$ cat src/rtl/mips_loader_pkg.sv
// Shared types and constants for the MIPS boot-time program loader.
// WORD_ADDR_SHIFT is shared with the PC logic, so word/byte address scaling stays consistent.
package mips_loader_pkg;

    typedef enum logic [2:0] {
        S_IDLE,
        S_LEN_HI,
        S_LEN_LO,
        S_DATA,
        S_WRITE,
        S_DONE,
        S_ERROR
    } loader_state_t;

    localparam int LEN_BYTES       = 2;
    localparam int BYTES_PER_WORD  = 4;
    localparam int WORD_ADDR_SHIFT = 2;
    localparam int LEN_WIDTH       = LEN_BYTES * 8;

    function automatic logic [31:0] wordToByteAddr(input logic [LEN_WIDTH-1:0] wordIndex);
        return 32'(wordIndex) << WORD_ADDR_SHIFT;
    endfunction

endpackage

$ cat src/rtl/mips_program_loader_byte_packer.sv
// Big-endian byte-to-word packer: bytes shift in at the low lane, so the first
// byte of a word ends up in bits 31:24 after four shifts.
module byte_packer
    import mips_loader_pkg::*;
(
    input  logic        clk,
    input  logic        reset,
    input  logic        clear,
    input  logic        shiftEn,
    input  logic [7:0]  byteIn,
    output logic [31:0] nextWord,
    output logic        wordFull
);

    logic [31:0] packedWord;
    logic [1:0]  byteCountReg;

    generate
        for (genvar gi = 0; gi < BYTES_PER_WORD; gi++) begin : gen_lane
            logic [7:0] laneReg;

            if (gi == 0) begin : gen_first
                always_ff @(posedge clk) begin
                    if (reset || clear) begin
                        laneReg <= 8'h00;
                    end else if (shiftEn) begin
                        laneReg <= byteIn;
                    end
                end
            end else begin : gen_rest
                always_ff @(posedge clk) begin
                    if (reset || clear) begin
                        laneReg <= 8'h00;
                    end else if (shiftEn) begin
                        laneReg <= packedWord[(gi-1)*8 +: 8];
                    end
                end
            end

            assign packedWord[gi*8 +: 8] = laneReg;
        end
    endgenerate

    always_ff @(posedge clk) begin
        if (reset || clear) begin
            byteCountReg <= 2'd0;
        end else if (shiftEn) begin
            byteCountReg <= byteCountReg + 2'd1;
        end
    end

    // Asserted while three bytes are held: the next shifted byte completes the word.
    assign wordFull = (byteCountReg == 2'(BYTES_PER_WORD - 1));
    assign nextWord = {packedWord[23:0], byteIn};

endmodule

$ cat src/rtl/mips_program_loader.sv
// Boot loader: receives a length-prefixed byte stream, writes big-endian words into
// instruction memory and holds the core in reset until the whole image is written.
module mips_program_loader
    import mips_loader_pkg::*;
#(
    parameter int MEMORY_DEPTH = 54
) (
    input  logic        clk,
    input  logic        reset,
    input  logic        start,
    input  logic [7:0]  byte_in,
    input  logic        byte_valid,
    output logic        byte_ready,
    output logic        imem_we,
    output logic [31:0] imem_addr,
    output logic [31:0] imem_wdata,
    output logic        cpu_reset,
    output logic        done,
    output logic        error
);

    loader_state_t        stateReg, stateNext;
    logic [LEN_WIDTH-1:0] lenReg, lenNext;
    logic [LEN_WIDTH-1:0] indexReg, indexNext;
    logic [LEN_WIDTH-1:0] lenCandidate;

    logic        byteReadyReg;
    logic        imemWeReg;
    logic [31:0] imemAddrReg;
    logic [31:0] imemWdataReg;
    logic        cpuResetReg;
    logic        doneReg;
    logic        errorReg;

    logic        xfer;
    logic        shiftEn;
    logic        packClear;
    logic        captureWord;
    logic        wordFull;
    logic [31:0] nextWord;

    byte_packer u_packer (
        .clk      (clk),
        .reset    (reset),
        .clear    (packClear),
        .shiftEn  (shiftEn),
        .byteIn   (byte_in),
        .nextWord (nextWord),
        .wordFull (wordFull)
    );

    // byteReadyReg mirrors the registered state, so it is safe to qualify transfers with it.
    assign xfer         = byte_valid & byteReadyReg;
    assign lenCandidate = {lenReg[15:8], byte_in};

    always_comb begin
        stateNext   = stateReg;
        lenNext     = lenReg;
        indexNext   = indexReg;
        shiftEn     = 1'b0;
        packClear   = 1'b0;
        captureWord = 1'b0;

        case (stateReg)
            S_IDLE, S_DONE, S_ERROR: begin
                if (start) begin
                    stateNext = S_LEN_HI;
                end
            end
            S_LEN_HI: begin
                if (xfer) begin
                    lenNext[15:8] = byte_in;
                    stateNext     = S_LEN_LO;
                end
            end
            S_LEN_LO: begin
                if (xfer) begin
                    lenNext = lenCandidate;
                    if (lenCandidate == '0 || lenCandidate > LEN_WIDTH'(MEMORY_DEPTH)) begin
                        stateNext = S_ERROR;
                    end else begin
                        stateNext = S_DATA;
                        indexNext = '0;
                        packClear = 1'b1;
                    end
                end
            end
            S_DATA: begin
                if (xfer) begin
                    shiftEn = 1'b1;
                    if (wordFull) begin
                        captureWord = 1'b1;
                        stateNext   = S_WRITE;
                    end
                end
            end
            S_WRITE: begin
                indexNext = indexReg + 1'b1;
                stateNext = (indexNext == lenReg) ? S_DONE : S_DATA;
            end
            default: begin
                stateNext = S_IDLE;
            end
        endcase
    end

    // Outputs are registered from the next-state decode so they line up with stateReg.
    always_ff @(posedge clk) begin
        if (reset) begin
            stateReg     <= S_IDLE;
            lenReg       <= '0;
            indexReg     <= '0;
            byteReadyReg <= 1'b0;
            imemWeReg    <= 1'b0;
            imemAddrReg  <= 32'h0;
            imemWdataReg <= 32'h0;
            cpuResetReg  <= 1'b1;
            doneReg      <= 1'b0;
            errorReg     <= 1'b0;
        end else begin
            stateReg     <= stateNext;
            lenReg       <= lenNext;
            indexReg     <= indexNext;
            byteReadyReg <= (stateNext == S_LEN_HI) || (stateNext == S_LEN_LO) ||
                            (stateNext == S_DATA);
            imemWeReg    <= (stateNext == S_WRITE);
            cpuResetReg  <= (stateNext != S_DONE);
            doneReg      <= (stateNext == S_DONE);
            errorReg     <= (stateNext == S_ERROR);
            if (captureWord) begin
                imemAddrReg  <= wordToByteAddr(indexReg);
                imemWdataReg <= nextWord;
            end
        end
    end

    assign byte_ready = byteReadyReg;
    assign imem_we    = imemWeReg;
    assign imem_addr  = imemAddrReg;
    assign imem_wdata = imemWdataReg;
    assign cpu_reset  = cpuResetReg;
    assign done       = doneReg;
    assign error      = errorReg;

endmodule

$ cat config.mk
export PLATFORM = asap7
export DESIGN_NAME = mips_program_loader
export DESIGN_NICKNAME = d
export VERILOG_FILES = /design/src/rtl/mips_loader_pkg.sv /design/src/rtl/mips_program_loader_byte_packer.sv /design/src/rtl/mips_program_loader.sv
export SDC_FILE = /design/constraint.sdc
export NUM_CORES = 1
export LEC_CHECK = 0
export ABC_AREA = 0
export BUFFER_PORTS_ARGS = -buffer_cell BUFx2_ASAP7_75t_R
export CAP_MARGIN = 20
export CORE_MARGIN = 2
export CORE_UTILIZATION = 35
export CORNER = BC
export DETAILED_ROUTE_END_ITERATION = 12
export PLACE_DENSITY_LB_ADDON = 0.08
export SLEW_MARGIN = 20
export SYNTH_ARGS = -nofsm -noshare
export SYNTH_HDL_FRONTEND = slang
export SYNTH_SLANG_ARGS = --single-unit
$ cat constraint.sdc
# times in ps, capacitances in fF
create_clock -name clk -period 640 [get_ports clk]
set_clock_uncertainty 20 [all_clocks]
set_input_delay 96 -clock clk [delete_from_list [all_inputs] [get_ports clk]]
set_output_delay 96 -clock clk [all_outputs]
set_load 5 [all_outputs]
$ cat asap7_excerpts/config.mk
# From asap7/config.mk (excerpt)
# A value set with ?= is a default, which the design's own settings replace.
export DONT_USE_CELLS          = *x1p*_ASAP7* *xp*_ASAP7*
export DONT_USE_CELLS          += SDF* ICG*
export PLACE_DENSITY ?= 0.60
export MIN_ROUTING_LAYER       ?= M2
export MIN_CLK_ROUTING_LAYER   ?= M4
export MAX_ROUTING_LAYER       ?= M7
$ cat asap7_excerpts/tech.lef
# From asap7/lef/asap7_tech_1x_201209.lef (excerpt)
LAYER M2
  TYPE ROUTING ;
  DIRECTION HORIZONTAL ;
  WIDTH 0.018 ;
  PITCH 0.045 0.036 ;
END M2
LAYER M3
  TYPE ROUTING ;
  DIRECTION VERTICAL ;
  PITCH 0.036 ;
  WIDTH 0.018 ;
END M3
LAYER M4
  TYPE ROUTING ;
  DIRECTION HORIZONTAL ;
  PITCH 0.048 ;
  WIDTH 0.024 ;
END M4
LAYER M5
  TYPE ROUTING ;
  DIRECTION VERTICAL ;
  PITCH 0.048 ;
  WIDTH 0.024 ;
END M5
LAYER M6
  TYPE ROUTING ;
  DIRECTION HORIZONTAL ;
  PITCH 0.064 ;
  WIDTH 0.032 ;
END M6
LAYER M7
  TYPE ROUTING ;
  DIRECTION VERTICAL ;
  PITCH 0.064 ;
  WIDTH 0.032 ;
  TYPE ROUTING ;
  DIRECTION VERTICAL ;
END M7
# From asap7/lef/asap7sc7p5t_28_R_1x_220121a.lef (excerpt)
SITE asap7sc7p5t
  CLASS CORE ;
  SIZE 0.054 BY 0.270 ;
END asap7sc7p5t
$ cat asap7_excerpts/setRC.tcl
# From asap7/setRC.tcl (excerpt)
# Resistance in kohm and capacitance in fF, per um of wire. Final timing uses extracted values instead.
set_layer_rc -layer M2 -resistance 4.62311E-02 -capacitance 1.84542E-01
set_layer_rc -layer M3 -resistance 3.63251E-02 -capacitance 1.53955E-01
set_layer_rc -layer M4 -resistance 2.03083E-02 -capacitance 1.89434E-01
set_layer_rc -layer M5 -resistance 1.93005E-02 -capacitance 1.71593E-01
set_layer_rc -layer M6 -resistance 1.18619E-02 -capacitance 1.76146E-01
set_layer_rc -layer M7 -resistance 1.25311E-02 -capacitance 1.47030E-01
set_wire_rc -signal -resistance 3.23151E-02 -capacitance 1.73323E-01
set_wire_rc -clock -resistance 5.13971E-02 -capacitance 1.44549E-01
$ cat asap7_excerpts/cells.lib
/* An excerpt, not the whole library; the values are those that the flow read. It holds, for a
   selection of cell families, the type with the most instances after synthesis of the first run.
   Some cells of the worst setup path after synthesis of the first run are included. Delay tables
   are given for some arcs of that path, cut to the rows and columns near its slews and loads. Of an
   arc's conditions, only those that set its delay on the path are kept. Units and nominal
   conditions, the same in each file, are given once. Everything else is left out. */
/* asap7/lib/NLDM/asap7sc7p5t_INVBUF_RVT_FF_nldm_220122.lib.gz */
library (asap7sc7p5t_INVBUF_RVT_FF_nldm_211120) {
  delay_model : table_lookup;
  capacitive_load_unit (1,ff);
  leakage_power_unit : "1pW";
  time_unit : "1ps";
  voltage_unit : "1V";
  input_threshold_pct_fall : 50;
  input_threshold_pct_rise : 50;
  nom_temperature : 0;
  nom_voltage : 0.77;
  output_threshold_pct_fall : 50;
  output_threshold_pct_rise : 50;
  slew_lower_threshold_pct_fall : 10;
  slew_lower_threshold_pct_rise : 10;
  slew_upper_threshold_pct_fall : 90;
  slew_upper_threshold_pct_rise : 90;
  operating_conditions (PVT_0P77V_0C) {
    process : 1;
    temperature : 0;
    voltage : 0.77;
  }
  lu_table_template (delay_template_7x7_x1) {
    variable_1 : input_net_transition;
    variable_2 : total_output_net_capacitance;
  }
  cell (BUFx2_ASAP7_75t_R) {
    area : 0.0729;
    pin (Y) {
      direction : output;
      function : "A";
      timing () {
        related_pin : "A";
        timing_sense : positive_unate;
        timing_type : combinational;
        cell_fall (delay_template_7x7_x1) {
          index_1 ("10, 20");
          index_2 ("2.88, 5.76");
          values ( \
            "17.2451, 21.0313", \
            "20.3794, 24.1683" \
          );
        }
      }
    }
    pin (A) {
      direction : input;
      capacitance : 0.577042;
    }
  }
}
/* asap7/lib/NLDM/asap7sc7p5t_OA_RVT_FF_nldm_211120.lib.gz */
library (asap7sc7p5t_OA_RVT_FF_nldm_211120) {
  lu_table_template (delay_template_7x7_x1) {
    variable_1 : input_net_transition;
    variable_2 : total_output_net_capacitance;
  }
  cell (OA211x2_ASAP7_75t_R) {
    area : 0.11664;
    leakage_power () {
      value : 109.87;
    }
    pin (Y) {
      direction : output;
      function : "(A1 * B * C) + (A2 * B * C)";
      timing () {
        related_pin : "B";
        timing_sense : positive_unate;
        timing_type : combinational;
        when : "(A1 * A2 * C)";
        cell_fall (delay_template_7x7_x1) {
          index_1 ("5, 10");
          index_2 ("1.44, 2.88");
          values ( \
            "25.5709, 28.4498", \
            "27.1545, 30.0301" \
          );
        }
      }
    }
    pin (A1) {
      direction : input;
      capacitance : 0.541166;
    }
    pin (A2) {
      direction : input;
      capacitance : 0.570419;
    }
    pin (B) {
      direction : input;
      capacitance : 0.437017;
    }
    pin (C) {
      direction : input;
      capacitance : 0.447261;
    }
  }
}
/* asap7/lib/NLDM/asap7sc7p5t_SIMPLE_RVT_FF_nldm_211120.lib.gz */
library (asap7sc7p5t_SIMPLE_RVT_FF_nldm_250407) {
  lu_table_template (delay_template_7x7) {
    variable_1 : input_net_transition;
    variable_2 : total_output_net_capacitance;
  }
  cell (NAND2x1_ASAP7_75t_R) {
    area : 0.08748;
    cell_leakage_power : 73.0228;
    leakage_power () {
      value : 73.0228;
    }
    pin (Y) {
      direction : output;
      function : "(!A) + (!B)";
      timing () {
        related_pin : "B";
        timing_sense : negative_unate;
        timing_type : combinational;
        cell_fall (delay_template_7x7) {
          index_1 ("20, 40, 80");
          index_2 ("0.72, 1.44");
          values ( \
            "7.52647, 9.95867", \
            "9.01385, 12.2779", \
            "10.4924, 14.7092" \
          );
        }
      }
    }
    pin (A) {
      direction : input;
      capacitance : 1.07898;
    }
    pin (B) {
      direction : input;
      capacitance : 1.08055;
    }
  }
  cell (NOR2x1_ASAP7_75t_R) {
    area : 0.08748;
    pin (Y) {
      direction : output;
      function : "(!A * !B)";
      timing () {
        related_pin : "B";
        timing_sense : negative_unate;
        timing_type : combinational;
        cell_rise (delay_template_7x7) {
          index_1 ("10, 20");
          index_2 ("2.88, 5.76, 11.52");
          values ( \
            "13.2457, 20.7021, 35.4657", \
            "16.3684, 23.8618, 38.6546" \
          );
        }
      }
    }
    pin (A) {
      direction : input;
      capacitance : 1.08944;
    }
    pin (B) {
      direction : input;
      capacitance : 1.10419;
    }
  }
  cell (OR5x1_ASAP7_75t_R) {
    area : 0.11664;
    pin (Y) {
      direction : output;
      function : "(A) + (B) + (C) + (D) + (E)";
      timing () {
        related_pin : "E";
        timing_sense : positive_unate;
        timing_type : combinational;
        cell_fall (delay_template_7x7) {
          index_1 ("10, 20");
          index_2 ("0.72, 1.44");
          values ( \
            "32.3439, 35.5111", \
            "33.7983, 36.968" \
          );
        }
      }
    }
    pin (A) {
      direction : input;
      capacitance : 0.56734;
    }
    pin (B) {
      direction : input;
      capacitance : 0.522478;
    }
    pin (C) {
      direction : input;
      capacitance : 0.520474;
    }
    pin (D) {
      direction : input;
      capacitance : 0.52088;
    }
    pin (E) {
      direction : input;
      capacitance : 0.561649;
    }
  }
}
/* asap7/lib/NLDM/asap7sc7p5t_SEQ_RVT_FF_nldm_220123.lib */
library (asap7sc7p5t_SEQ_RVT_FF_nldm_220123) {
  cell (DFFHQNx1_ASAP7_75t_R) {
    area : 0.2916;
    leakage_power () {
      value : 150.698;
    }
    pin (QN) {
      direction : output;
      function : "IQN";
    }
    pin (CLK) {
      direction : input;
      capacitance : 0.52201;
    }
    pin (D) {
      direction : input;
      capacitance : 0.62135;
    }
    ff (IQN,IQNN) {
      clocked_on : "CLK";
      next_state : "!D";
    }
  }
}
; Word-level counts from Yosys, hierarchy flattened
; Index checks and enable logic that the tools add are counted.
[totals]
ff_bits = 114
input_bits = 12
word_cells = 69
[op_classes]
add_sub_neg = 2
n_lt_le_gt_ge = 1
eq_ne = 17
mux = 21
n_bitwise = 2
n_reduce_logical = 11
[op_table]
columns = operator, count
row1 = 16-bit 2-to-1 mux, 2
row2 = 16-bit case mux with 2 select lines, 1
row3 = 3-bit 2-to-1 mux, 7
row4 = "3-bit == test, second input constant", 6
row5 = "16-bit by 1-bit adder with 16-bit output, second input constant", 1
row6 = 16-bit == test, 1
row7 = "16-bit by 6-bit > comparator with 1-bit output, second input constant", 1
row8 = 16-bit logical NOT, 1
row9 = 8-bit case mux with 2 select lines, 1
row10 = 3-bit case mux with 5 select lines, 1
row11 = "3-bit by 2-bit == test with 1-bit output, second input constant", 4
row12 = 1-bit 2-to-1 mux, 8
row13 = 8-bit 2-to-1 mux, 1
row14 = "3-bit by 1-bit == test with 1-bit output, second input constant", 2
row15 = 3-bit AND reduction, 2
row16 = 1-bit logical OR, 4
row17 = "2-bit != test, second input constant", 2
row18 = 3-bit logical NOT, 1
row19 = "3-bit != test, second input constant", 1
row20 = 3-bit OR reduction, 1
row21 = "2-bit by 1-bit adder with 2-bit output, second input constant", 1
row22 = "2-bit == test, second input constant", 1
row23 = 2-bit AND reduction, 1
row24 = 2-bit nonzero test, 1
row25 = 2 further kinds, 2

; Depth between registers and ports, before layout
; Gate-level depths: netlist of the first run.
[depth]
depth_word = 8
ltp_mapped = 9
mapped_depth_nobuf = 7

; Modules after synthesis
; Synthesis of the first run repeated with hierarchy kept, for this count alone.
[hier_totals]
cells_unflattened = 655
hier_area_um2 = 82.800
[by_module_without_submodules]
columns = module, instances, cells_per_inst, area_each_um2
row1 = mips_program_loader, 1, 533, 66.733
row2 = byte_packer, 1, 122, 16.067

; Least setup slack after synthesis of the first run
; Ideal clock, no wire load.
[synth_path]
path_type = input to register
from = in byte_valid
to = reg imemAddrReg[10], in the netlist imem_addr[10]
arrival_ps = 271.5
setup_slack_ps = 338.4
stages = 8
path_buffers = 2
cell_sequence = INVx1 OR5x1 BUFx2 OR2x2 NOR2x1 BUFx2 NAND2x1 OA211x2
[synth_via]
elab_chain_len = 3
[synth_lines]
columns = element, line_no
row1 = start: declaration, mips_program_loader.sv:12  ; input logic byte_valid,
row2 = 1-bit bitwise AND, mips_program_loader.sv:53  ; assign xfer = byte_valid & byteReadyReg;
row3 = 1-bit 2-to-1 mux, mips_program_loader.sv:89  ; if (xfer) begin
row4 = 1-bit 2-to-1 mux, mips_program_loader.sv:64  ; case (stateReg)
row5 = end signal: assignment, mips_program_loader.sv:131  ; imemAddrReg <= wordToByteAddr(indexReg);
row6 = end: declaration, mips_program_loader.sv:29  ; logic [31:0] imemAddrReg;
; Every way passes these cells.
; A chain may end at the register's enable or synchronous reset.

; Final worst setup path of the first run
[layout_path]
from = reg stateReg[2]
to = reg imemWdataReg[3], in the netlist imem_wdata[3]
[layout_via]
elab_chain_len = 2
[layout_lines]
columns = element, line_no
row1 = start: declaration, mips_program_loader.sv:22  ; loader_state_t stateReg, stateNext;
row2 = start signal: assignment, mips_program_loader.sv:121  ; stateReg <= stateNext;
row3 = 3-bit by 2-bit == test with 1-bit output, mips_program_loader.sv:64
row4 = 1-bit 2-to-1 mux, mips_program_loader.sv:64
row5 = end signal: assignment, mips_program_loader.sv:132  ; imemWdataReg <= nextWord;
row6 = end: declaration, mips_program_loader.sv:30  ; logic [31:0] imemWdataReg;
; Every way passes these cells.

; Use of the excerpt's cells after synthesis of the first run
[synth_cells_by_type]
columns = cell, count, area_um2
row1 = DFFHQNx1, 114, 33.242
row2 = NAND2x1, 93, 8.136
row3 = OA211x2, 90, 10.498
row4 = BUFx2, 56, 4.082
row5 = NOR2x1, 16, 1.400
row6 = OR5x1, 5, 0.583
row7 = types not in the excerpt (30), 252, 22.526
row8 = total, 626, 80.467

; Worst setup path after synthesis of the first run, arc by arc
; Ideal clock, no wire load.
[synth_launch]
path_type = input to register
port_arrival_ps = 96.0
[synth_path_arcs]
columns = cell, arc, edge_in_out, input_slew_ps, fanout, load_fF, cell_delay_ps
row1 = INVx1, A->Y, rise->fall, 0.0, 5, 2.96, 8.3
row2 = OR5x1, E->Y, fall->fall, 15.2, 1, 0.58, 32.5
row3 = BUFx2, A->Y, fall->fall, 10.7, 7, 4.13, 19.1
row4 = OR2x2, B->Y, fall->fall, 13.4, 3, 2.84, 21.1
row5 = NOR2x1, B->Y, fall->rise, 11.8, 9, 8.20, 27.5
row6 = BUFx2, A->Y, rise->rise, 51.8, 10, 9.77, 34.2
row7 = NAND2x1, B->Y, rise->fall, 32.5, 1, 0.43, 7.3
row8 = OA211x2, B->Y, fall->fall, 9.8, 1, 0.62, 25.5
[synth_capture]
arrival_ps = 271.5
required_time_ps = 609.9
setup_slack_ps = 338.4

==> results.json, run 1 <==
{
  "outcome": "complete, no violations",
  "path_clk_slew_ps": 11,
  "worst_slew_margin_rel_pct": 50.1,
  "synth.lib_cells_used.distinct": 36,
  "drt-vias-per-instance": 6.84,
  "die_h_um": 19.2,
  "placementRows": 55,
  "grt_util_m2_pct": 14.1,
  "final_layout_size_suffix_gt1_share_pct": 37.3,
  "critical_path.startpoint_type": "flop",
  "post-cts-setup-buffer-count": 0,
  "avgRoutedWirePerCell_um": 2.20,
  "crit_type": "flop to flop",
  "hold_start": "imem_wdata[28]",
  "antenna_violating_nets_post_route": 0,
  "rsz_0062_raised_after_global_routing": "no",
  "first_global_vias": 4910,
  "cts_root_buffer": "BUFx4_ASAP7_75t_R",
  "io_buffer_count": 64,
  "areaGrowthSynthToFinish_pct": 11.1,
  "power_density_nw_per_um2": 7100,
  "io_pins": 81,
  "global_route.usage.m4_pct": 1.92,
  "final-hold-violation-count": 0,
  "final_util_pct": 40.0,
  "worst_ep_required_time_ps": 678,
  "numClockSinks": 114,
  "synth.largest_area_cell": "DFFHQNx1_ASAP7_75t_R",
  "synth.yosys.warnings": 1,
  "finalInstanceArea_um2": 89.4,
  "die_area_um2": 367,
  "grt_pass1_wl_mm": 2.68,
  "drv_cap": 0,
  "setup-violations-final": 0,
  "detailroute.via_count": 5380,
  "detail_route.wirelength_mm": 1.73,
  "worst_ir_drop_vdd_mv": 2.15,
  "synth-async-reset-ratio_pct": 0,
  "n_fill_cell": 1150,
  "fp.dieW_um": 19.2,
  "synth_seq_cells": 114,
  "critPathLaunch": "stateReg[2]",
  "cts-root-to-sink-buffers": 2,
  "dpl-instance-area_um2": 84.2,
  "floorplan.core_area_um2": 224,
  "worst_setup_path_end_kind": "flop",
  "initial_utilization_pct": 36.0,
  "global_route.peak_usage_layer": "M2",
  "cts_tree": "done",
  "tightestPinTransition_ps": 160,
  "yosys_most_used_dff": "DFFHQNx1_ASAP7_75t_R",
  "route.detailed.drc": 0,
  "final_net_count": 675,
  "synth.area.top_cells": "DFFHQNx1_ASAP7_75t_R 41%, OA211x2_ASAP7_75t_R 13%, NAND2x1_ASAP7_75t_R 10%",
  "grt_remaining_overflow": 0,
  "clock.fmax_ghz": 2.84,
  "hold_path_class": "flop to flop",
  "layout_min_cycle_time_ps": 352,
  "drtIter0Drc": 240,
  "insertedDiodeCount": 0,
  "synth-seq-area-share_pct": 41.3,
  "htree_num_levels": 4,
  "setup_tns_ps": 0,
  "grt_max_degree": 67,
  "drtPass1Iterations": 4,
  "total_power_uw": 635,
  "tritoncts.num_buffers": 17,
  "post-synth-top-area-fraction_pct": 41.3,
  "critical_path.max_fanout": 52,
  "dpl.hpwl_mm": 1.23,
  "m3_usage_in_global_routing_pct": 10.2,
  "finalWeightedCongestion": 0.548,
  "cts_hold_repair.buffers": 0,
  "syn_inst": 626,
  "synth.top_cells.by_count": "114 x DFFHQNx1_ASAP7_75t_R, 93 x NAND2x1_ASAP7_75t_R, 90 x OA211x2_ASAP7_75t_R",
  "hold-worst-slack_ps": 31.7,
  "critical_register_to_register_path_startpoint": "stateReg[2]",
  "grt_util_all_layers_pct": 5.72,
  "clk-insertion-delay-late_ps": 61,
  "cts-resized-gates": 0,
  "final-max-slew-violation-count": 0,
  "synth_area_per_cell_um2": 0.129,
  "cp.arrival_ps": 389,
  "syn-cell-area_um2": 80.5,
  "post-synth-top-count-cell": "DFFHQNx1_ASAP7_75t_R",
  "power.static_leakage_nw": 58.9,
  "final.period_utilization_pct": 55.0
}
## worst max-delay path: stages, from the launching register on
cell and delay (ps):
DFFHQNx1_ASAP7_75t_R 47, INVx1_ASAP7_75t_R 19, OR5x1_ASAP7_75t_R 32, BUFx3_ASAP7_75t_R 37, OR3x2_ASAP7_75t_R 82, BUFx3_ASAP7_75t_R 45, OR2x2_ASAP7_75t_R 22, OA211x2_ASAP7_75t_R 24
## final timing paths
kind	end	slack (ps)	depth (start not counted)
hold reg to reg	imem_wdata[28]	32	2
setup / recovery	imem_wdata[3]	288	7
hold / removal	imem_wdata[28]	32	2
setup reg to reg	imem_wdata[3]	288	7
## metal layers
metal  wire length, um  up-vias
M5                  54        0
M2                 798     2967
M4                 110       55
M1                   -     2134
M6                   0        0
M3                 765      224
M7                   0        -
## stage by stage
step                cells  setup slack [ps]
floorplan             641               338
global placement      754               223
detailed placement    754               223
CTS                   786               288
global route          786               271
finish                786               288
## cells in the final DEF (no fill, tap or decap), types with 13 or more instances in the layout
cell type / count
DFFHQNx1_ASAP7_75t_R: 114
NAND2x1_ASAP7_75t_R: 93
OA211x2_ASAP7_75t_R: 90
INVx1_ASAP7_75t_R: 89
BUFx2_ASAP7_75t_R: 66
OR3x1_ASAP7_75t_R: 20
OR2x2_ASAP7_75t_R: 18
NOR2x1_ASAP7_75t_R: 16
XNOR2x2_ASAP7_75t_R: 16
TIELOx1_ASAP7_75t_R: 16
BUFx10_ASAP7_75t_R: 16
AO21x1_ASAP7_75t_R: 15
AOI21x1_ASAP7_75t_R: 13
## cells by family (layout without fill, tap and decap cells)
group | Yosys count | after routing | share of synthesized area [%]
AOI/OAI and AO/OA | 142 | 142 | 20.6
xor gates and xnor gates | 22 | 22 | 4.40
buffers and inverters | 154 | 189 | 11.3
DFF | 114 | 114 | 41.3
other | 1 | 16 | 0.0544
and+or+nand+nor | 193 | 193 | 22.4
## layout make-up
class                   count  area, um^2  share of cell area (%)
clock inverters             6       0.467                   0.522
inverters                  89        3.89                    4.35
clock buffers              26        4.77                    5.33
well taps                 110        3.21                    3.59
flip-flops and latches    114        33.2                    37.2
multi-input cells         357        38.1                    42.6
tie cells                  16       0.700                   0.783
repair buffers             68        5.02                    5.61
## where the power goes
part           switching (mW)  internal, mW
combinational          0.0200        0.0133
sequential            0.00382         0.274
clock                   0.118         0.206
total                   0.142         0.493
## registers in the layout (all words and copies together), names as in the netlist
signal and flops:
done 1, u_packer.gen_lane.laneReg 24, imem_we 1, indexReg 16, error 1, cpu_reset 1
stateReg 3, u_packer.byteCountReg 2, imem_addr 16, byte_ready 1, lenReg 16, imem_wdata 32
(Power assumes the default switching activity.)
==> run 2: changes to the inputs <==
==> constraint.sdc (replaced) <==
# times in ps, capacitances in fF
create_clock -name clk -period 350 [get_ports clk]
set_clock_uncertainty 20 [all_clocks]
set_input_delay 52.5 -clock clk [delete_from_list [all_inputs] [get_ports clk]]
set_output_delay 52.5 -clock clk [all_outputs]
set_load 5 [all_outputs]
==> run 2 against run 1 <==
Compared with the run above:
- count of clock-buffer cells in the layout grew 2
- highest routed layer unchanged
- utilization is 1.2 points higher
- total power increased by 98%
- critical endpoint is now byte_ready
==> results.json, run 2 (same netlist as run 1, synthesis figures left out) <==
{
  "final-hold-violation-count": 0,
  "io_buffer_count": 64,
  "setup_tns_ps": 0,
  "clock.fmax_ghz": 3.41,
  "cts_tree": "done",
  "tightestPinTransition_ps": 148,
  "floorplan.core_area_um2": 224,
  "net-switching-power_uw": 259,
  "die_h_um": 19.2,
  "tritoncts.num_buffers": 17,
  "drt-vias-per-instance": 6.68,
  "drtPass1Iterations": 4,
  "total_power_mw": 1.26,
  "numClockSinks": 114,
  "final-instance-count-excl-fill": 806,
  "fp.dieW_um": 19.2,
  "crit_type": "flop to flop",
  "reg2reg_setup_slack_ps": 57,
  "final_util_pct": 41.2,
  "finalWeightedCongestion": 0.552,
  "worstReg2RegEnd": "byte_ready",
  "comb_power_share_pct": 5.1,
  "final-max-slew-violation-count": 0,
  "power.static_leakage_nw": 62.2,
  "netSwitchingFraction_pct": 20.6,
  "path_clk_slew_ps": 10,
  "hold_start": "byte_in[7]",
  "io_pins": 81,
  "mostFrequentLayoutCells": "114 x DFFHQNx1_ASAP7_75t_R, 93 x NAND2x1_ASAP7_75t_R, 90 x OA211x2_ASAP7_75t_R",
  "grt_util_all_layers_pct": 5.76,
  "rsz_0062_raised_after_global_routing": "no",
  "drv_cap": 0,
  "largest_reg_flops": 32,
  "initial_utilization_pct": 36.0,
  "hold_path_class": "input port to flop",
  "clk-insertion-delay-late_ps": 61,
  "areaGrowthSynthToFinish_pct": 14.5,
  "critical_path.max_fanout": 11,
  "grt_max_degree": 50,
  "worst_ep_required_time_ps": 387,
  "final.period_utilization_pct": 83.7,
  "place.detailed.instances": 767,
  "htree_num_levels": 4,
  "final_net_count": 696,
  "antenna_violating_nets_post_route": 0,
  "power_density_nw_per_um2": 13600,
  "insertedDiodeCount": 0,
  "final_layout_size_suffix_gt1_share_pct": 39.1,
  "hold-worst-slack_ps": 12.6,
  "worst_ir_drop_vdd_mv": 4.66,
  "power.sequential.fraction_pct": 40.4,
  "dpl.hpwl_mm": 1.28,
  "power_report.internal_total_uw": 996,
  "grt_remaining_overflow": 0,
  "die_area_um2": 367,
  "avgRoutedWirePerCell_um": 2.18,
  "drtIter0Drc": 147,
  "grt_pass1_wl_mm": 2.71,
  "cp.arrival_ps": 330,
  "worst_hold_path.endpoint": "lenReg[7]",
  "cts-resized-gates": 0,
  "layout_min_cycle_time_ps": 293,
  "worst_slew_margin_rel_pct": 53.6,
  "mostFrequentLayoutCell": "DFFHQNx1_ASAP7_75t_R",
  "critical_register_to_register_path_startpoint": "indexReg[3]",
  "worst_setup_path_end_kind": "flop",
  "n_fill_cell": 1163,
  "reg2reg_depth": 7,
  "outcome": "complete, no violations",
  "timing.hold.worst_path_depth": 3,
  "placementRows": 55,
  "detailroute.via_count": 5381,
  "route.detailed.drc": 0,
  "setup-violations-final": 0,
  "first_global_vias": 5009,
  "post-cts-setup-buffer-count": 0,
  "power.share.clock_pct": 54.5,
  "detail_route.wirelength_mm": 1.76,
  "cts_root_buffer": "BUFx4_ASAP7_75t_R",
  "critical_path.startpoint_type": "flop",
  "cts-root-to-sink-buffers": 2
}
run 2: cell count changes in the layout (fill, tap and decap cells not counted), sizes merged:
cell / delta
INV: -3
BUF: +23
run 2: what timing repair did:
action | in CTS | in global routing
hold buffers | 7 | 1
hold endpoints to repair | 14 | 3
setup endpoints to repair | 0 | 0
run 2: worst max path at each step:
| stage | from | depth (start not counted) | to | slack [ps] |
|---|---|---|---|---|
| 2_1_floorplan | indexReg[2] | 9 | byte_ready | 68 |
| 3_3_place_gp | indexReg[3] | 7 | byte_ready | 58 |
| 3_5_place_dp | indexReg[3] | 7 | byte_ready | 55 |
| 4_1_cts | indexReg[3] | 7 | byte_ready | 59 |
| 5_1_grt | indexReg[3] | 7 | byte_ready | 53 |
| 6_report | indexReg[3] | 7 | byte_ready | 57 |
run 2: stage by stage:
| stage | worst slack [ps] | cell area [um^2] |
|---|---|---|
| after global placement | 58.5 | 85.5 |
| final | 57.0 | 92.1 |
| after global routing | 52.6 | 92.1 |
| after floorplan | 68.0 | 81.1 |
| after detailed placement | 54.5 | 85.5 |
| after CTS | 58.6 | 92.0 |
run 2: per-layer routing:
metal,global-route usage [%],vias up,routed length [um]
M7,0,-,0
M6,0,0,0
M5,1.40,0,38
M4,2.27,42,117
M3,10.6,221,781
M2,13.9,2943,817
M1,-,2175,-
run 2: layout make-up:
type | instances | area, um^2 | share of cell area [%]
Clock buffer | 28 | 5.83 | 6.33
Clock inverter | 3 | 0.248 | 0.269
Inverter | 89 | 3.89 | 4.23
Multi-Input combinational cell | 357 | 38.1 | 41.4
Sequential cell | 114 | 33.2 | 36.1
Tap cell | 110 | 3.21 | 3.48
Tie cell | 16 | 0.700 | 0.760
Timing Repair Buffer | 89 | 6.85 | 7.44
run 2: critical path, cell delays in order, from the launching register on:
cell and delay [ps]:
DFFHQNx1_ASAP7_75t_R 38, OR4x1_ASAP7_75t_R 52, OR4x2_ASAP7_75t_R 50, XOR2x2_ASAP7_75t_R 28, OA22x2_ASAP7_75t_R 17, AND5x2_ASAP7_75t_R 30
AOI21x1_ASAP7_75t_R 18, OA211x2_ASAP7_75t_R 33
run 2: power by group through the flow:
stage / registers (mW) / logic [mW] / clock network (mW)
finish: 0.507 / 0.0643 / 0.684
global route: 0.507 / 0.0674 / 0.711
CTS: 0.507 / 0.0640 / 0.693
detailed placement: 0.522 / 0.0621 / 0
global placement: 0.522 / 0.0619 / 0
floorplan: 0.519 / 0.0587 / 0
==> run 3: changes to the inputs <==
==> constraint.sdc (replaced) <==
# times in ps, capacitances in fF
create_clock -name clk -period 290 [get_ports clk]
set_clock_uncertainty 20 [all_clocks]
set_input_delay 43.5 -clock clk [delete_from_list [all_inputs] [get_ports clk]]
set_output_delay 43.5 -clock clk [all_outputs]
set_load 5 [all_outputs]
==> run 3 against run 2 <==
Compared with the run above:
- register-to-register slack lost 47 ps
- critical path depth unchanged
- utilization up 0.66 points
- first-iteration DRC count grew 3.4%
==> results.json, run 3 (same netlist as run 1, synthesis figures left out) <==
{
  "detailroute.via_count": 5548,
  "critical-path-max-stage-delay_ps": 47,
  "rsz_0062_raised_after_global_routing": "no",
  "final-hold-violation-count": 0,
  "grt_remaining_overflow": 0,
  "initial_utilization_pct": 36.0,
  "numClockSinks": 114,
  "worstSetupPathDepth": 7,
  "cts-resized-gates": 0,
  "io_buffer_count": 64,
  "cts_root_buffer": "BUFx4_ASAP7_75t_R",
  "cts-root-to-sink-buffers": 2,
  "cts_tree": "done",
  "placementRows": 55,
  "timing.critical_path.slowest_stage_cell": "DFFHQNx1_ASAP7_75t_R",
  "tritoncts.num_buffers": 17,
  "finalWeightedCongestion": 0.535,
  "reg2reg_depth": 7,
  "grt_pass1_wl_mm": 2.82,
  "timing.final.ws_setup_ps": 9.97,
  "antenna_violating_nets_post_route": 0,
  "worst_ir_drop_vdd_mv": 4.61,
  "power_density_nw_per_um2": 15400,
  "outcome": "complete, no violations",
  "drv_cap": 0,
  "fp.dieW_um": 19.2,
  "global_route.usage.m4_pct": 1.96,
  "worst_ep_required_time_ps": 329,
  "mostFrequentLayoutCells": "114 x DFFHQNx1_ASAP7_75t_R, 93 x NAND2x1_ASAP7_75t_R, 90 x OA211x2_ASAP7_75t_R",
  "critPathLaunch": "indexReg[7]",
  "layout_min_cycle_time_ps": 280,
  "cp.arrival_ps": 319,
  "worst_slew_margin_rel_pct": 60.7,
  "mostFrequentLayoutCell": "DFFHQNx1_ASAP7_75t_R",
  "floorplan.core_area_um2": 224,
  "avgRoutedWirePerCell_um": 2.19,
  "clock.fmax_ghz": 3.57,
  "htree_num_levels": 4,
  "place_ws_ps": 7.28,
  "final_util_pct": 41.8,
  "power.static_leakage_nw": 64.0,
  "critical_path.max_fanout": 5,
  "first_global_vias": 5191,
  "tightestPinTransition_ps": 126,
  "multi_input_comb_area_um2": 38.1,
  "dpl.hpwl_mm": 1.32,
  "grt_util_all_layers_pct": 6.03,
  "clk-insertion-delay-late_ps": 62,
  "grt_max_degree": 50,
  "total_power_mw": 1.44,
  "largest_reg_flops": 32,
  "crit_type": "flop to flop",
  "timing.critical_path.cells": "OR4x1, OR4x2, XOR2x2, OA22x2, AND5x2, AOI21x1, OA211x2",
  "insertedDiodeCount": 0,
  "drtPass1Iterations": 4,
  "m3_usage_in_global_routing_pct": 11.0,
  "areaGrowthSynthToFinish_pct": 16.3,
  "worst_setup_path_end_kind": "flop",
  "hold_start": "reset",
  "die_area_um2": 367,
  "final.period_utilization_pct": 96.6,
  "hold_path_class": "input port to flop",
  "sequential_cell_area_um2": 33.2,
  "die_h_um": 19.2,
  "critical_path_buffers_and_inverters": 0,
  "grt_util_m2_pct": 14.8,
  "final-max-slew-violation-count": 0,
  "drt-vias-per-instance": 6.71,
  "n_fill_cell": 1173,
  "critical_register_to_register_path_startpoint": "indexReg[7]",
  "io_pins": 81,
  "timing.hold.worst_path_depth": 3,
  "drtIter0Drc": 152,
  "route.detailed.drc": 0,
  "final_net_count": 716,
  "setup-violations-final": 0,
  "path_clk_slew_ps": 12,
  "setup_tns_ps": 0,
  "detail_route.wirelength_mm": 1.81,
  "final_layout_size_suffix_gt1_share_pct": 40.9,
  "global_route.peak_usage_layer": "M2",
  "critical_path.startpoint_type": "flop",
  "critical-path-top-delay-family": "simple AND/OR/NAND/NOR gates",
  "hold-worst-slack_ps": 0.574
}
-- run 3: layout make-up --
cell class / instances / area share (%)
Tap cell: 110 / 3.43
Clock inverter: 11 / 1.59
Inverter: 89 / 4.16
Sequential cell: 114 / 35.5
Multi-Input combinational cell: 357 / 40.8
Clock buffer: 21 / 4.69
Tie cell: 16 / 0.748
Timing Repair Buffer: 109 / 9.11
-- run 3: worst reg2reg max path, delay by kind of cell (launching register included) --
| family | cells | stage delay, ps |
|---|---|---|
| AO/OA/AOI/OAI | 3 | 71 |
| XOR/XNOR | 1 | 29 |
| flip-flops | 1 | 47 |
| AND/OR/NAND/NOR | 3 | 112 |
-- run 3: worst paths after layout --
path / end / slack [ps]
worst min-delay path: imem_we / 0.6
worst max register to register: byte_ready / 10
worst max-delay path: byte_ready / 10
worst min register to register: imem_wdata[26] / 32
-- run 3: report_power, final --
group / switching, mW / internal [mW]
clock network: 0.295 / 0.453
registers: 0.00741 / 0.603
logic: 0.0469 / 0.0340
-- run 3: what timing repair did --
action,4_1_cts,5_1_grt
hold buffers,10,3
endpoints found under the hold margin,31,3
setup buffers,0,0
-- run 3: metrics by stage --
step,cell area (um^2),std cells
detailed placement,86.8,782
global placement,86.8,782
finish,93.6,827
floorplan,81.1,641
CTS,93.4,824
global route,93.6,827
-- run 3: layer usage --
layer | vias up | share of wire [%] | wire [um]
M7 | - | 0 | 0
M6 | 0 | 0 | 0
M5 | 0 | 2.4 | 43
M4 | 55 | 6.4 | 117
M3 | 225 | 45 | 811
M2 | 3051 | 46 | 841
M1 | 2217 | - | -
